==> src/rtl/note_lane_dropper.sv <==
// Single-lane falling-note engine: spawns NOTE_COUNT notes, judges each as hit (Good/Perfect) or miss.
// Define NOTE_KEY_EDGE_EN to make the lane key count only on the frame it is first pressed.
module note_lane_dropper #(
    parameter int unsigned X_START     = 160,
    parameter int unsigned Y_START     = 100,
    parameter int unsigned Y_MAX       = 400,
    parameter int unsigned SPRITE_H    = 40,
    parameter int unsigned HIT_LO      = 340,
    parameter int unsigned PERFECT_LO  = 360,
    parameter int unsigned PERFECT_HI  = 380,
    parameter logic [7:0]  LANE_KEY    = 8'h07,
    parameter logic [7:0]  START_KEY   = 8'h2C,
    parameter logic [7:0]  RESTART_KEY = 8'h01,
    parameter int unsigned DELAY       = 2740,
    parameter int unsigned GAP         = 60,
    parameter int unsigned SPEED       = 1,
    parameter int unsigned NOTE_COUNT  = 4
) (
    input  logic       frame_clk,
    input  logic       Reset,
    input  logic [7:0] keycode,
    input  logic [7:0] keycode_second,
    output logic [9:0] drop_x,
    output logic [9:0] drop_y,
    output logic       visible,
    output logic       hit_pulse,
    output logic       perfect_pulse,
    output logic       miss_pulse,
    output logic [7:0] hit_count,
    output logic [7:0] miss_count,
    output logic       done
);

    typedef enum logic [1:0] {S_IDLE, S_WAIT, S_FALL, S_DONE} state_t;

    state_t      state_q, state_d;
    logic [9:0]  dropY_q, dropY_d;
    logic        visible_q, visible_d;
    logic        hitPulse_q, hitPulse_d;
    logic        perfectPulse_q, perfectPulse_d;
    logic        missPulse_q, missPulse_d;
    logic [7:0]  hitCount_q, hitCount_d;
    logic [7:0]  missCount_q, missCount_d;
    logic [7:0]  noteIdx_q, noteIdx_d;
    logic [11:0] frameCnt_q, frameCnt_d;
    logic        done_q, done_d;

    logic        startPressed, restartPressed, laneLevel, laneKey;
    logic [10:0] bottom;
    logic        atMiss, inWindow, inPerfect, judgeMiss, judgeHit, lastNote, waitDone;
    logic [11:0] waitLimit;
    logic [12:0] cntInc;

    assign startPressed   = (keycode == START_KEY)   || (keycode_second == START_KEY);
    assign restartPressed = (keycode == RESTART_KEY) || (keycode_second == RESTART_KEY);
    assign laneLevel      = (keycode == LANE_KEY)    || (keycode_second == LANE_KEY);

`ifdef NOTE_KEY_EDGE_EN
    logic lanePrev_q;

    always_ff @(posedge frame_clk) begin
        if (Reset) lanePrev_q <= 1'b0;
        else       lanePrev_q <= laneLevel;
    end

    assign laneKey = laneLevel & ~lanePrev_q;
`else
    assign laneKey = laneLevel;
`endif

    // Bottom edge is compared one bit wider so a note near 1023 cannot wrap back into the window.
    assign bottom    = {1'b0, dropY_q} + 11'(SPRITE_H);
    assign atMiss    = bottom >= 11'(Y_MAX);
    assign inWindow  = bottom >= 11'(HIT_LO);
    assign inPerfect = (bottom >= 11'(PERFECT_LO)) && (bottom < 11'(PERFECT_HI));
    assign judgeMiss = (state_q == S_FALL) && atMiss;
    assign judgeHit  = (state_q == S_FALL) && !atMiss && laneKey && inWindow;
    assign lastNote  = noteIdx_q == 8'(NOTE_COUNT - 1);
    assign waitLimit = (noteIdx_q == 8'd0) ? 12'(DELAY) : 12'(GAP);
    assign cntInc    = {1'b0, frameCnt_q} + 13'd1;
    assign waitDone  = cntInc >= {1'b0, waitLimit};

    always_ff @(posedge frame_clk) begin
        if (Reset) begin
            state_q        <= S_IDLE;
            dropY_q        <= 10'(Y_START);
            visible_q      <= 1'b0;
            hitPulse_q     <= 1'b0;
            perfectPulse_q <= 1'b0;
            missPulse_q    <= 1'b0;
            hitCount_q     <= 8'd0;
            missCount_q    <= 8'd0;
            noteIdx_q      <= 8'd0;
            frameCnt_q     <= 12'd0;
            done_q         <= 1'b0;
        end else begin
            state_q        <= state_d;
            dropY_q        <= dropY_d;
            visible_q      <= visible_d;
            hitPulse_q     <= hitPulse_d;
            perfectPulse_q <= perfectPulse_d;
            missPulse_q    <= missPulse_d;
            hitCount_q     <= hitCount_d;
            missCount_q    <= missCount_d;
            noteIdx_q      <= noteIdx_d;
            frameCnt_q     <= frameCnt_d;
            done_q         <= done_d;
        end
    end

    always_comb begin
        state_d = state_q;
        case (state_q)
            S_IDLE: if (startPressed) state_d = S_WAIT;
            S_WAIT: if (waitDone) state_d = S_FALL;
            S_FALL: if (judgeMiss || judgeHit) state_d = lastNote ? S_DONE : S_WAIT;
            S_DONE: if (restartPressed) state_d = S_IDLE;
            default: state_d = S_IDLE;
        endcase
    end

    // Datapath next values; pulses default low so each lasts exactly one frame.
    always_comb begin
        dropY_d        = dropY_q;
        visible_d      = visible_q;
        hitPulse_d     = 1'b0;
        perfectPulse_d = 1'b0;
        missPulse_d    = 1'b0;
        hitCount_d     = hitCount_q;
        missCount_d    = missCount_q;
        noteIdx_d      = noteIdx_q;
        frameCnt_d     = frameCnt_q;
        done_d         = (state_d == S_DONE);
        case (state_q)
            S_IDLE: begin
                if (startPressed) begin
                    hitCount_d  = 8'd0;
                    missCount_d = 8'd0;
                    noteIdx_d   = 8'd0;
                    frameCnt_d  = 12'd0;
                end
            end
            S_WAIT: begin
                frameCnt_d = cntInc[11:0];
                if (waitDone) begin
                    dropY_d    = 10'(Y_START);
                    visible_d  = 1'b1;
                    frameCnt_d = 12'd0;
                end
            end
            S_FALL: begin
                if (judgeMiss) begin
                    missPulse_d = 1'b1;
                    missCount_d = (missCount_q == 8'hFF) ? missCount_q : missCount_q + 8'd1;
                    visible_d   = 1'b0;
                end else if (judgeHit) begin
                    hitPulse_d     = 1'b1;
                    perfectPulse_d = inPerfect;
                    hitCount_d     = (hitCount_q == 8'hFF) ? hitCount_q : hitCount_q + 8'd1;
                    visible_d      = 1'b0;
                end else begin
                    dropY_d = dropY_q + 10'(SPEED);
                end
                if ((judgeMiss || judgeHit) && !lastNote) begin
                    noteIdx_d  = noteIdx_q + 8'd1;
                    frameCnt_d = 12'd0;
                end
            end
            S_DONE: visible_d = 1'b0;
            default: ;
        endcase
    end

    assign drop_x        = 10'(X_START);
    assign drop_y        = dropY_q;
    assign visible       = visible_q;
    assign hit_pulse     = hitPulse_q;
    assign perfect_pulse = perfectPulse_q;
    assign miss_pulse    = missPulse_q;
    assign hit_count     = hitCount_q;
    assign miss_count    = missCount_q;
    assign done          = done_q;

endmodule
==> config.mk <==
export PLATFORM = asap7
export DESIGN_NAME = note_lane_dropper
export DESIGN_NICKNAME = d
export VERILOG_FILES = /design/src/rtl/note_lane_dropper.sv
export SDC_FILE = /design/constraint.sdc
export NUM_CORES = 1
export LEC_CHECK = 0
export BUFFER_PORTS_ARGS = -buffer_cell BUFx4_ASAP7_75t_R
export CORE_ASPECT_RATIO = 0.9
export CORE_MARGIN = 3
export CORE_UTILIZATION = 28
export CORNER = TC
export CTS_CLUSTER_SIZE = 20
export DETAILED_ROUTE_END_ITERATION = 7
export GPL_TIMING_DRIVEN = 0
export PLACE_DENSITY = 0.56
export SETUP_SLACK_MARGIN = 30.0
export SKIP_LAST_GASP = 1
export SLEW_MARGIN = 20
export SYNTH_ARGS = -nofsm -noshare
export SYNTH_HDL_FRONTEND = slang
export SYNTH_SLANG_ARGS = --single-unit
==> constraint.sdc <==
# times in ps, capacitances in fF
create_clock -name frame_clk -period 460 [get_ports frame_clk]
set_input_delay 46 -clock frame_clk [delete_from_list [all_inputs] [get_ports frame_clk]]
set_output_delay 46 -clock frame_clk [all_outputs]
set_load 0.5 [all_outputs]
==> summary.md, run 1 <==
| Metric | Value |
|---|---|
| Die Y-Extent | ~19 µm |
| GRT Util Overall | 0.03847 |
| DRT Pass-1 Iters | 4 |
| Standby leakage power | about 0.060 µW |
| Max-Cap Viols | 0 |
| Post-synth ARST share | 0 |
| Sequential area share after synthesis | 0.3133 |
| DP HPWL | 933 µm |
| CTS tree | built |
| RSZ-0062 raised after global routing | false |
| Share of layout cells above drive strength 1 | 0.3249 |
| Resize count post-CTS | 0 |
| CP peak stage delay | about 77 ps |
| H-tree depth | 2 |
| Fin crit share | 0.7962 |
| CP Max Fanout | 10 |
| GPL Wtd Cong | around 0.53 |
| Worst slew margin | 0.6430 |
| Clock power frac | 0.318 |
| Mapped Area | a little under 50 µm² |
| Final setup fails | 0 |
| Final hold slack | ~44 ps |
| Bufs on Longest Clock Path | 2 |
| Largest net degree at the start of global routing | 15 |
| WL M4 | around 160 µm |
| Via count of the first global-routing pass | roughly 3,500 |
| Pint | ~170 µW |
| Final nets | 491 |
| Reg-to-Reg Start | frameCnt_q[1] |
| Grt total ovfl | 0 |
| Crit path kind | flop to flop |
| DRC viols | 0 |
| Root buffer cell | BUFx4 |
| Slowest stage cell, crit path | DFFHQNx1 |
| Wire length on M2 | just under 500 µm |
| Clock transition at path regs | approximately 29 ps |
| Worst EP required | between 500 and 600 ps |
| Area growth syn-to-layout | 17.23% |
| Fmax | ~2700 MHz |
| Worst-path cell chain | OR4x1, BUFx6f, OR2x2, BUFx6f, AO31x2, AO22x2, AO21x2, AO221x1, BUFx6f, OAI21x1 |
| TNS Setup | 0 ps |
| CTS Buf Count | 5 |
| Register share of total power | 0.619 |
| Die area | around 370 µm² |
| Cell mode on critical path | BUFx6f |
| CTS Sinks | 53 |
| CP Launch Point | frameCnt_q[1] |
| DIE WIDTH | about 20 µm |
| Setup Fix Bufs, Post-CTS | 0 |
| Initial core utilization | 0.2914 |
| DRT antenna net count | 0 |
| Vias per cell | 6.661 |
| Final Hold Vio Count | 0 |
| Most frequent cells in the layout | DFFHQNx1 (53), BUFx4 (52), INVx1 (48) |
| FP Rows | 45 |
| Core Area | 169.3 µm² |
| Worst-Margin Slew | about 110 ps |
| Warnings from Yosys | 1 |
| Run status | finished, final reports clean |
| Skew final | about 3.8 ps |
| Crit path DAT | slightly above 400 ps |
| Hold_sp | Reset |
| Fillers | a little over 800 |
| Cts hold-fix bufs | 0 |
| Power share of the combinational group | 0.064 |
| Fin crit period | about 370 ps |
| M3 Routed Length | between 400 and 500 µm |
| CP Launch Type | flop |
| First-pass GRT wire length | roughly 1.8 mm |
| CP bufs+invs | 3 |
| Antenna diodes | 0 |
| Flops & latches, synth | 53 |
| Commonest non-fill, non-tap cell in the layout | DFFHQNx1 |
| DR WL/cell | between 2 and 2.5 µm |
| Switching share of total power | 0.2320 |
| Synth Area per Inst | around 0.12 µm² |
| Post-Synthesis Cells | 411 |
| PD cells | between 3000 and 4000 nW/µm² |
| Dominant synthesized flop cell | DFFHQNx1 |
| Initial DRC count | slightly below 90 |
| Worst Hold Class | input pin to flop |
| # port buffers | 47 |
| Clock Latency Late Sink | about 60 ps |
| Net Switching | ~51 µW |
| I/O pin count | slightly below 60 |
| Yosys cell types | between 40 and 50 |
| Max rail drop VDD | 0.001280 V |
| Largest delay share family, worst path | compound AO/OA/AOI/OAI gates |
| Worst setup EP type | flop |
| Max Slew Vio Count | 0 |
| Total Routed Length | between 1 and 1.5 mm |
| Vias | 3,757 |
==> synthesized netlist by cell type (17+ instances only) <==
master    number  area, µm²
BUFx2         27      1.968
OR3x1         27      2.362
AND2x2        17      1.487
DFFHQNx1      53      15.45
NAND2x1       19      1.662
INVx1         48      2.100
AO21x1        25      2.187
OAI21x1       22      2.566
AND3x1        20      1.750
NOR2x1        27      2.362
==> state kept, by name, indices dropped and copies added (netlist names), 2 cells and up <==
signal,flops
noteIdx_q,8
drop_y,10
state_q,2
miss_count,8
frameCnt_q,12
hit_count,8
==> metal layers <==
metal	vias up	share of wire	global-route usage
M1	1539	-	-
M6	0	0	0
M5	0	0.030	0.01116
M7	-	0	0
M4	27	0.13	0.03048
M2	2029	0.42	0.08246
M3	162	0.42	0.06518
==> final cells by class <==
class / instances / area (µm²) / area share
well taps: 90 / 2.624 / 0.04539
flip-flops and latches: 53 / 15.45 / 0.2673
plain buffers: 33 / 2.843 / 0.04917
repair buffers: 47 / 4.797 / 0.08296
multi-input cells: 274 / 28.78 / 0.4977
clock buffers: 8 / 0.7290 / 0.01261
inverters: 49 / 2.158 / 0.03732
tie cells: 10 / 0.4374 / 0.007564
==> tightest hold or removal path, cell delays in order <==
cell     delay (ps)
BUFx2            28
OR3x1            21
AO21x1           18
OAI21x1           7
==> per-stage QoR <==
step	util	area, µm²	cells	worst slack [ps]	total power (µW)
2_1_floorplan	-	49.67	419	113.9	149.4
3_3_place_gp	0.3373	57.10	556	97.80	155.2
3_5_place_dp	0.3373	57.10	556	96.43	155.4
4_1_cts	0.3416	57.82	564	95.03	221.4
5_1_grt	0.3416	57.82	564	80.35	225.8
6_report	0.3416	57.82	564	93.74	218.9
==> kinds of logic (layout without fill, tap and decap cells) <==
| family | after synthesis | count (layout) | share of synthesized area |
|---|---|---|---|
| AOI/OAI and AO/OA | 107 | 107 | 0.2601 |
| xor gates and xnor gates | 5 | 5 | 0.01655 |
| other | 2 | 10 | 0.001774 |
| buffers and inverters | 82 | 137 | 0.1014 |
| DFF | 53 | 53 | 0.3133 |
| and+or+nand+nor | 162 | 162 | 0.3068 |
==> path summary, 6_finish.rpt <==
check,end,slack (ps),cells past startpoint
worst min register to register,hit_count[7],58,1
worst max register to register,drop_y[8],94,10
worst min-delay path,frameCnt_q[11],44,4
worst max-delay path,drop_y[8],94,10
==> power by group through the flow <==
stage / Sequential (µW) / Clock, µW / Combinational, µW
6_report: 135 / 69.6 / 13.9
5_1_grt: 135 / 75.5 / 15.0
4_1_cts: 135 / 72.1 / 13.9
3_5_place_dp: 141 / 0 / 13.9
3_3_place_gp: 141 / 0 / 13.7
2_1_floorplan: 141 / 0 / 7.88
No activity file was read; power rests on OpenSTA's default activity.
==> inputs of run 2 (changes only) <==
==> constraint.sdc (replaced) <==
# times in ps, capacitances in fF
create_clock -name frame_clk -period 349 [get_ports frame_clk]
set_input_delay 34.9 -clock frame_clk [delete_from_list [all_inputs] [get_ports frame_clk]]
set_output_delay 34.9 -clock frame_clk [all_outputs]
set_load 0.5 [all_outputs]
==> run 2 against run 1 <==
- global-route usage grew 0.17 points
- count of clock-buffer cells in the layout is the same
- via count grew 6.4%
- maximum frequency grew 9.4%
- clock power grew 110%
- cell area grew 8.1%
- routed wire length grew 5.9%
- critical path depth grew 1
- register-to-register slack lost 79 ps
- total power grew 58%
- core utilization grew 2.8 points
- critical endpoint unchanged
==> summary.md, run 2 (same netlist as run 1, synthesis figures left out) <==
| Metric | Value |
|---|---|
| Run status | finished, final reports clean (unchanged) |
| GRT Util Overall | 0.04017 (was 0.03847) |
| Largest net degree at the start of global routing | 17 (was 15) |
| CTS Buf Count | 5 (unchanged) |
| H-tree depth | 2 (unchanged) |
| WL M4 | 181 µm (was 159 µm) |
| Worst-Margin Slew | 77.33 ps (was 114.2 ps) |
| DIE WIDTH | 19.99 µm (unchanged) |
| Post-route setup slack | 14.33 ps (was 93.74 ps) |
| Max rail drop VDD | 0.002684 V (was 0.001280 V) |
| CTS Sinks | 53 (unchanged) |
| Worst slew margin | 0.7583 (was 0.6430) |
| DRT antenna net count | 0 (unchanged) |
| Max Slew Vio Count | 0 (unchanged) |
| CP Max Fanout | 7 (was 10) |
| Max-Cap Viols | 0 (unchanged) |
| Antenna diodes | 0 (unchanged) |
| Final setup fails | 0 (unchanged) |
| RSZ-0062 raised after global routing | true (was false) |
| Commonest non-fill, non-tap cell in the layout | BUFx4 (was DFFHQNx1) |
| Power Total | 345.6 µW (was 218.9 µW) |
| Initial DRC count | 81 (was 89) |
| DP HPWL | 936.2 µm (was 933 µm) |
| Crit path kind | flop to flop (unchanged) |
| Top sig layer | M5 (unchanged) |
| FP Rows | 45 (unchanged) |
| Core Area | 169.3 µm² (unchanged) |
| Clock transition at path regs | 30 ps (was 29 ps) |
| I/O pin count | 59 (unchanged) |
| # port buffers | 47 (unchanged) |
| CP Launch Type | flop (unchanged) |
| Final hold slack | 31.93 ps (was 43.77 ps) |
| Worst Hold Class | input pin to flop (unchanged) |
| DRT Pass-1 Iters | 3 (was 4) |
| Wire length on M2 | 497 µm (was 492 µm) |
| Standby leakage power | 0.07112 µW (was 0.06020 µW) |
| Number of flip-flops under the largest register name | 12 (unchanged) |
| Initial core utilization | 0.2914 (unchanged) |
| Cts hold-fix bufs | 0 (unchanged) |
| Fmax | 2988 MHz (was 2730 MHz) |
| Area growth syn-to-layout | 26.72% (was 17.23%) |
| Vias | 3,999 (was 3,757) |
| Final nets | 531 (was 491) |
| Most frequent cells in the layout | BUFx4 (52), DFFHQNx1 (51), INVx1 (48) (was DFFHQNx1 (53), BUFx4 (52), INVx1 (48)) |
| Final Non-Filler Cells | 604 (was 564) |
| Final Hold Vio Count | 0 (unchanged) |
| CTS tree | built (unchanged) |
| Root buffer cell | BUFx4 (unchanged) |
| Cells after DPL | 556 (unchanged) |
| Share of layout cells above drive strength 1 | 0.3949 (was 0.3249) |
| Crit path DAT | 384 ps (was 414 ps) |
| Top reg by flops | frameCnt_q (unchanged) |
| Bufs on Longest Clock Path | 2 (unchanged) |
| Worst setup EP type | flop (unchanged) |
| Vias per cell | 6.621 (was 6.661) |
| Place WS | -14.71 ps (was 96.43 ps) |
| Via count of the first global-routing pass | 3,718 (was 3,513) |
| Fin crit share | 0.9589 (was 0.7962) |
| First-pass GRT wire length | 1.930 mm (was 1.841 mm) |
| GPL Wtd Cong | 0.5399 (was 0.5341) |
| Grt total ovfl | 0 (unchanged) |
| DRC viols | 0 (unchanged) |
| Fin crit period | 334.7 ps (was 366.3 ps) |
| Die Y-Extent | 18.59 µm (unchanged) |
| Die area | 371.6 µm² (unchanged) |
| Clock Latency Late Sink | 63 ps (was 60 ps) |
| Skew final | 6.441 ps (was 3.751 ps) |
| Worst EP required | 398 ps (was 507 ps) |
| PD cells | 5529 nW/µm² (was 3786 nW/µm²) |
| Total Routed Length | 1.253 mm (was 1.183 mm) |
| M3 Routed Length | 539 µm (was 496 µm) |
| DR WL/cell | 2.075 µm (was 2.098 µm) |
==> run 2: final cells by class <==
| cell class | count | area (µm²) |
|---|---|---|
| Fill cell | 851 | 106.8 |
| Multi-Input combinational cell | 274 | 28.97 |
| Sequential cell | 53 | 15.48 |
| Timing Repair Buffer | 87 | 8.413 |
| Buffer | 33 | 2.960 |
| Tap cell | 90 | 2.624 |
| Inverter | 49 | 2.158 |
| Clock buffer | 8 | 1.458 |
| Tie cell | 10 | 0.4374 |
==> run 2: path summary, 6_finish.rpt <==
path,startpoint,endpoint,slack (ps),cells past startpoint
setup reg to reg,frameCnt_q[0],drop_y[8],14,11
setup / recovery,frameCnt_q[0],drop_y[8],14,11
hold reg to reg,hit_count[7],hit_count[7],56,1
hold / removal,Reset,frameCnt_q[8],32,4
==> run 2: power by group <==
part	leakage, µW	switching [µW]	internal [µW]
clock	0.00210	62.3	85.8
sequential	0.0117	0.107	178
combinational	0.0574	10.0	8.99
total	0.0711	72.5	273
==> run 2: timing repair <==
action                                  4_1_cts  5_1_grt
endpoints found under the setup margin       42       39
setup buffers                                30        9
pin swaps                                    18       21
resized for setup                            11        3
cloned                                        1        0
==> run 2: routing by layer <==
layer / vias to the layer above / track usage
M1: 1620 / -
M2: 2154 / 0.08547
M3: 193 / 0.07133
M4: 32 / 0.02987
M5: 0 / 0.01009
M6: 0 / 0
M7: - / 0
==> run 2: worst max-delay path, stage by stage, from the launching register on <==
cell      delay [ps]
DFFHQNx1          56
BUFx6f            21
OR4x1             35
BUFx6f            22
OR2x2             24
BUFx6f            18
AO31x2            18
AO22x2            29
AO21x2            28
AO221x1           32
BUFx6f            24
OAI21x1           14
==> run 2: per-stage QoR <==
stage | util | TNS [ps] | instance area (µm²)
after global routing | 0.3693 | 0 | 62.50
final | 0.3693 | 0 | 62.50
after global placement | 0.3376 | -74.46 | 57.15
after floorplan | - | 0 | 49.73
after CTS | 0.3641 | 0 | 61.63
after detailed placement | 0.3376 | -129.4 | 57.15
==> inputs of run 3 (changes only) <==
--- a/config.mk
+++ b/config.mk
@@ -5,6 +5,8 @@
 export SDC_FILE = /design/constraint.sdc
 export NUM_CORES = 1
 export LEC_CHECK = 0
+export ABC_AREA = 1
+export ABC_CLOCK_PERIOD_IN_PS = 349
 export BUFFER_PORTS_ARGS = -buffer_cell BUFx4_ASAP7_75t_R
 export CORE_ASPECT_RATIO = 0.9
 export CORE_MARGIN = 3
@@ -13,6 +15,7 @@
 export CTS_CLUSTER_SIZE = 20
 export DETAILED_ROUTE_END_ITERATION = 7
 export GPL_TIMING_DRIVEN = 0
+export HOLD_SLACK_MARGIN = 6.0
 export PLACE_DENSITY = 0.56
 export SETUP_SLACK_MARGIN = 30.0
 export SKIP_LAST_GASP = 1
==> run 3 against run 2 <==
- the run now ends with negative setup slack unresolved
- die area up 12%
- first-iteration DRC count down 15%
- routed wire length up 6.5%
- via count up 8.5%
- worst hold slack worse by 7.0 ps
- largest cell class unchanged
==> summary.md, run 3 <==
| Metric | Value |
|---|---|
| Max Slew Vio Count | 0 (unchanged) |
| CP Launch Type | flop (unchanged) |
| Synth Area per Inst | 0.1141 µm² (was 0.1200 µm²) |
| Die area | 417.7 µm² (was 371.6 µm²) |
| PD cells | 4458 nW/µm² (was 5529 nW/µm²) |
| H-tree depth | 2 (unchanged) |
| Register share of total power | 0.550 (was 0.516) |
| Worst-path cell chain | OA21x2, OR3x1, XOR2x2, AOI21x1, NOR2x2, INVx2, AOI21x1, BUFx3, BUFx4f, OAI21x1, NAND2x2 (was BUFx6f, OR4x1, BUFx6f, OR2x2, BUFx6f, AO31x2, AO22x2, AO21x2, AO221x1, BUFx6f, OAI21x1) |
| CTS Buf Count | 5 (unchanged) |
| Cell mode on critical path | AOI21x1 (was BUFx6f) |
| Switching share of total power | 0.2295 (was 0.2097) |
| Warnings from Yosys | 1 (unchanged) |
| Net Switching | 74.73 µW (was 72.46 µW) |
| Post-Synthesis Cells | 511 (was 411) |
| CP bufs+invs | 3 (was 4) |
| Most frequent cells in the layout | INVx1 (72), NAND2x1 (72), BUFx4 (53) (was BUFx4 (52), DFFHQNx1 (51), INVx1 (48)) |
| Most frequent cell after synthesis | INVx1 (was DFFHQNx1) |
| Clock transition at path regs | 31 ps (was 30 ps) |
| Placed inst area | 66.81 µm² (was 57.15 µm²) |
| Final nets | 640 (was 531) |
| Number of flip-flops under the largest register name | 12 (unchanged) |
| Power Total | 325.6 µW (was 345.6 µW) |
| Share of layout cells above drive strength 1 | 0.3515 (was 0.3949) |
| Power share of the combinational group | 0.074 (was 0.055) |
| CP peak stage delay | 76 ps (was 56 ps) |
| Dominant synthesized flop cell | DFFHQNx1 (unchanged) |
| Final non-filler cell area | 73.05 µm² (was 62.50 µm²) |
| Fin crit period | 350.7 ps (was 334.7 ps) |
| Die Y-Extent | 19.69 µm (was 18.59 µm) |
| Slowest stage cell, crit path | DFFHQNx2 (was DFFHQNx1) |
| R2R Setup Slk | -2 ps (was 14 ps) |
| Worst setup EP type | flop (unchanged) |
| Fin crit share | 1.005 (was 0.9589) |
| Standby leakage power | 0.08095 µW (was 0.07112 µW) |
| Core Area | 200.8 µm² (was 169.3 µm²) |
| Final Hold Vio Count | 0 (unchanged) |
| Vias | 4,340 (was 3,999) |
| Yosys cell types | 34 (was 43) |
| Final setup fails | 2 (was 0) |
| Grt total ovfl | 0 (unchanged) |
| Clock Latency Late Sink | 62 ps (was 63 ps) |
| Worst slew margin | 0.7378 (was 0.7583) |
| I/O pin count | 59 (unchanged) |
| DIE WIDTH | 21.21 µm (was 19.99 µm) |
| Area leader, netlist | DFFHQNx1 (unchanged) |
| Run status | finished with violations (was finished, final reports clean) |
| Sequential area share after synthesis | 0.2650 (was 0.3133) |
| Via count of the first global-routing pass | 4,304 (was 3,718) |
| Cts hold-fix bufs | 0 (unchanged) |
| FP Rows | 49 (was 45) |
| RSZ-0062 raised after global routing | true (unchanged) |
| Post-route setup slack | -1.657 ps (was 14.33 ps) |
| CP Max Fanout | 4 (was 7) |
| GRT Util Overall | 0.03924 (was 0.04017) |
| Worst-Margin Slew | 83.90 ps (was 77.33 ps) |
| Reg area | 15.48 µm² (unchanged) |
| # port buffers | 48 (was 47) |
| Initial core utilization | 0.2905 (was 0.2914) |
| Root buffer cell | BUFx4 (unchanged) |
| Post-layout util | 0.3639 (was 0.3693) |
| CTS tree | built (unchanged) |
| Largest net degree at the start of global routing | 17 (unchanged) |
| Bufs on Longest Clock Path | 2 (unchanged) |
| Skew final | 4.271 ps (was 6.441 ps) |
| Fmax | 2852 MHz (was 2988 MHz) |
| Pint | 250.8 µW (was 273.0 µW) |
| Multi-input gate area | 37.50 µm² (was 28.97 µm²) |
| DRT Pass-1 Iters | 2 (was 3) |
| DRC viols | 0 (unchanged) |
| DR WL/cell | 1.852 µm (was 2.075 µm) |
| Most frequent cells after synthesis | INVx1 (80), NAND2x1 (75), DFFHQNx1 (53), AOI21x1 (50), NOR2x1 (37) (was DFFHQNx1 (53), INVx1 (48), BUFx2 (27), NOR2x1 (27), OR3x1 (27)) |
| Worst EP required | 400 ps (was 398 ps) |
| GPL Wtd Cong | 0.5435 (was 0.5399) |
| Initial DRC count | 69 (was 81) |
| Synth top area share | 0.2650 (was 0.3133) |
| Max rail drop VDD | 0.001605 V (was 0.002684 V) |
| DP HPWL | 1.042 mm (was 936.2 µm) |
| Fillers | 1,004 (was 851) |
| Worst Hold Class | input pin to flop (unchanged) |
| Failing checks | negative setup slack |
| Post-synth ARST share | 0 (unchanged) |
| Clock power frac | 0.376 (was 0.429) |
| Top cells by area, synth | DFFHQNx1 (27%), NAND2x1 (11%), AOI21x1 (10%) (was DFFHQNx1 (31%), OAI21x1 (5.2%), NOR2x1 (4.8%)) |
| Mapped Area | 58.32 µm² (was 49.32 µm²) |
| Crit path DAT | 402 ps (was 384 ps) |
| Max-Cap Viols | 0 (unchanged) |
| Vias per cell | 6.019 (was 6.621) |
| Area growth syn-to-layout | 25.25% (was 26.72%) |
| CTS Sinks | 53 (unchanged) |
| Largest delay share family, worst path | compound AO/OA/AOI/OAI gates (unchanged) |
| First-pass GRT wire length | 2.140 mm (was 1.930 mm) |
| Total Routed Length | 1.335 mm (was 1.253 mm) |
| Antenna diodes | 0 (unchanged) |
| Top reg by flops | frameCnt_q (unchanged) |
| DRT antenna net count | 0 (unchanged) |
| Flops & latches, synth | 53 (unchanged) |
| Crit path kind | flop to flop (unchanged) |
## run 3: changes by cell type in the layout (fill, tap and decap cells not counted), sizes merged, moves of 8 or more
cell	before	now
AOI21	14	50
NOR2	28	40
XOR2	1	19
OR2	14	3
AO21	26	18
OR3	28	18
AO221	10	0
INV	49	89
NAND2	19	86
## run 3: timing repair
action	in CTS	in global routing
gates resized for setup	13	7
setup buffers	40	7
pin swaps	32	15
cloned	1	0
endpoints found under the setup margin	49	51
## run 3: area by class of cell
type | count | area share
clock buffers | 7 | 0.01457
inverters | 88 | 0.05729
plain buffers | 22 | 0.02695
multi-input cells | 346 | 0.5134
tie cells | 10 | 0.005988
clock inverters | 1 | 0.0009980
well taps | 98 | 0.03912
flip-flops and latches | 53 | 0.2120
repair buffers | 96 | 0.1297
## run 3: worst paths after layout
check,start,end,cells after the start
worst max-delay path,drop_y[3],drop_y[2],11
worst min-delay path,Reset,miss_count[7],4
worst max register to register,drop_y[3],drop_y[2],11
worst min register to register,visible,visible,1
## run 3: metrics by stage
step / setup TNS [ps] / std cells / setup slack (ps) / hold WS, ps
6_report: -2.901 / 721 / -1.657 / 24.91
5_1_grt: -180.2 / 721 / -10.77 / 25.12
4_1_cts: 0 / 714 / 1.066 / 23.05
3_5_place_dp: -868.2 / 665 / -34.17 / 52.31
3_3_place_gp: -795.3 / 665 / -32.19 / 52.19
2_1_floorplan: -51.95 / 519 / -5.480 / 50.47
## run 3: worst min-delay path: stages
cell	delay, ps
BUFx4	20
INVx1	16
NAND2x1	22
AOI21x1	10
## run 3: metal layers
layer | wire length (µm) | track usage
M2 | 550 | 0.08477
M3 | 634 | 0.07756
M4 | 120 | 0.01781
M5 | 29 | 0.009870
M6 | 0 | 0
M7 | 0 | 0
## run 3: cells by family after synthesis
logic type / synth area share
buffers and inverters: 0.1005
xor gates and xnor gates: 0.05825
and+or+nand+nor: 0.3565
other: 0.001500
AOI/OAI and AO/OA: 0.2183
DFF: 0.2650
## run 3: power groups by stage
stage          combinational (µW)  sequential [µW]  clock (µW)
6_report                     24.1              179         122
5_1_grt                      25.6              179         131
4_1_cts                      23.9              179         127
3_5_place_dp                 23.5              187           0
3_3_place_gp                 23.2              187           0
2_1_floorplan                15.2              187           0
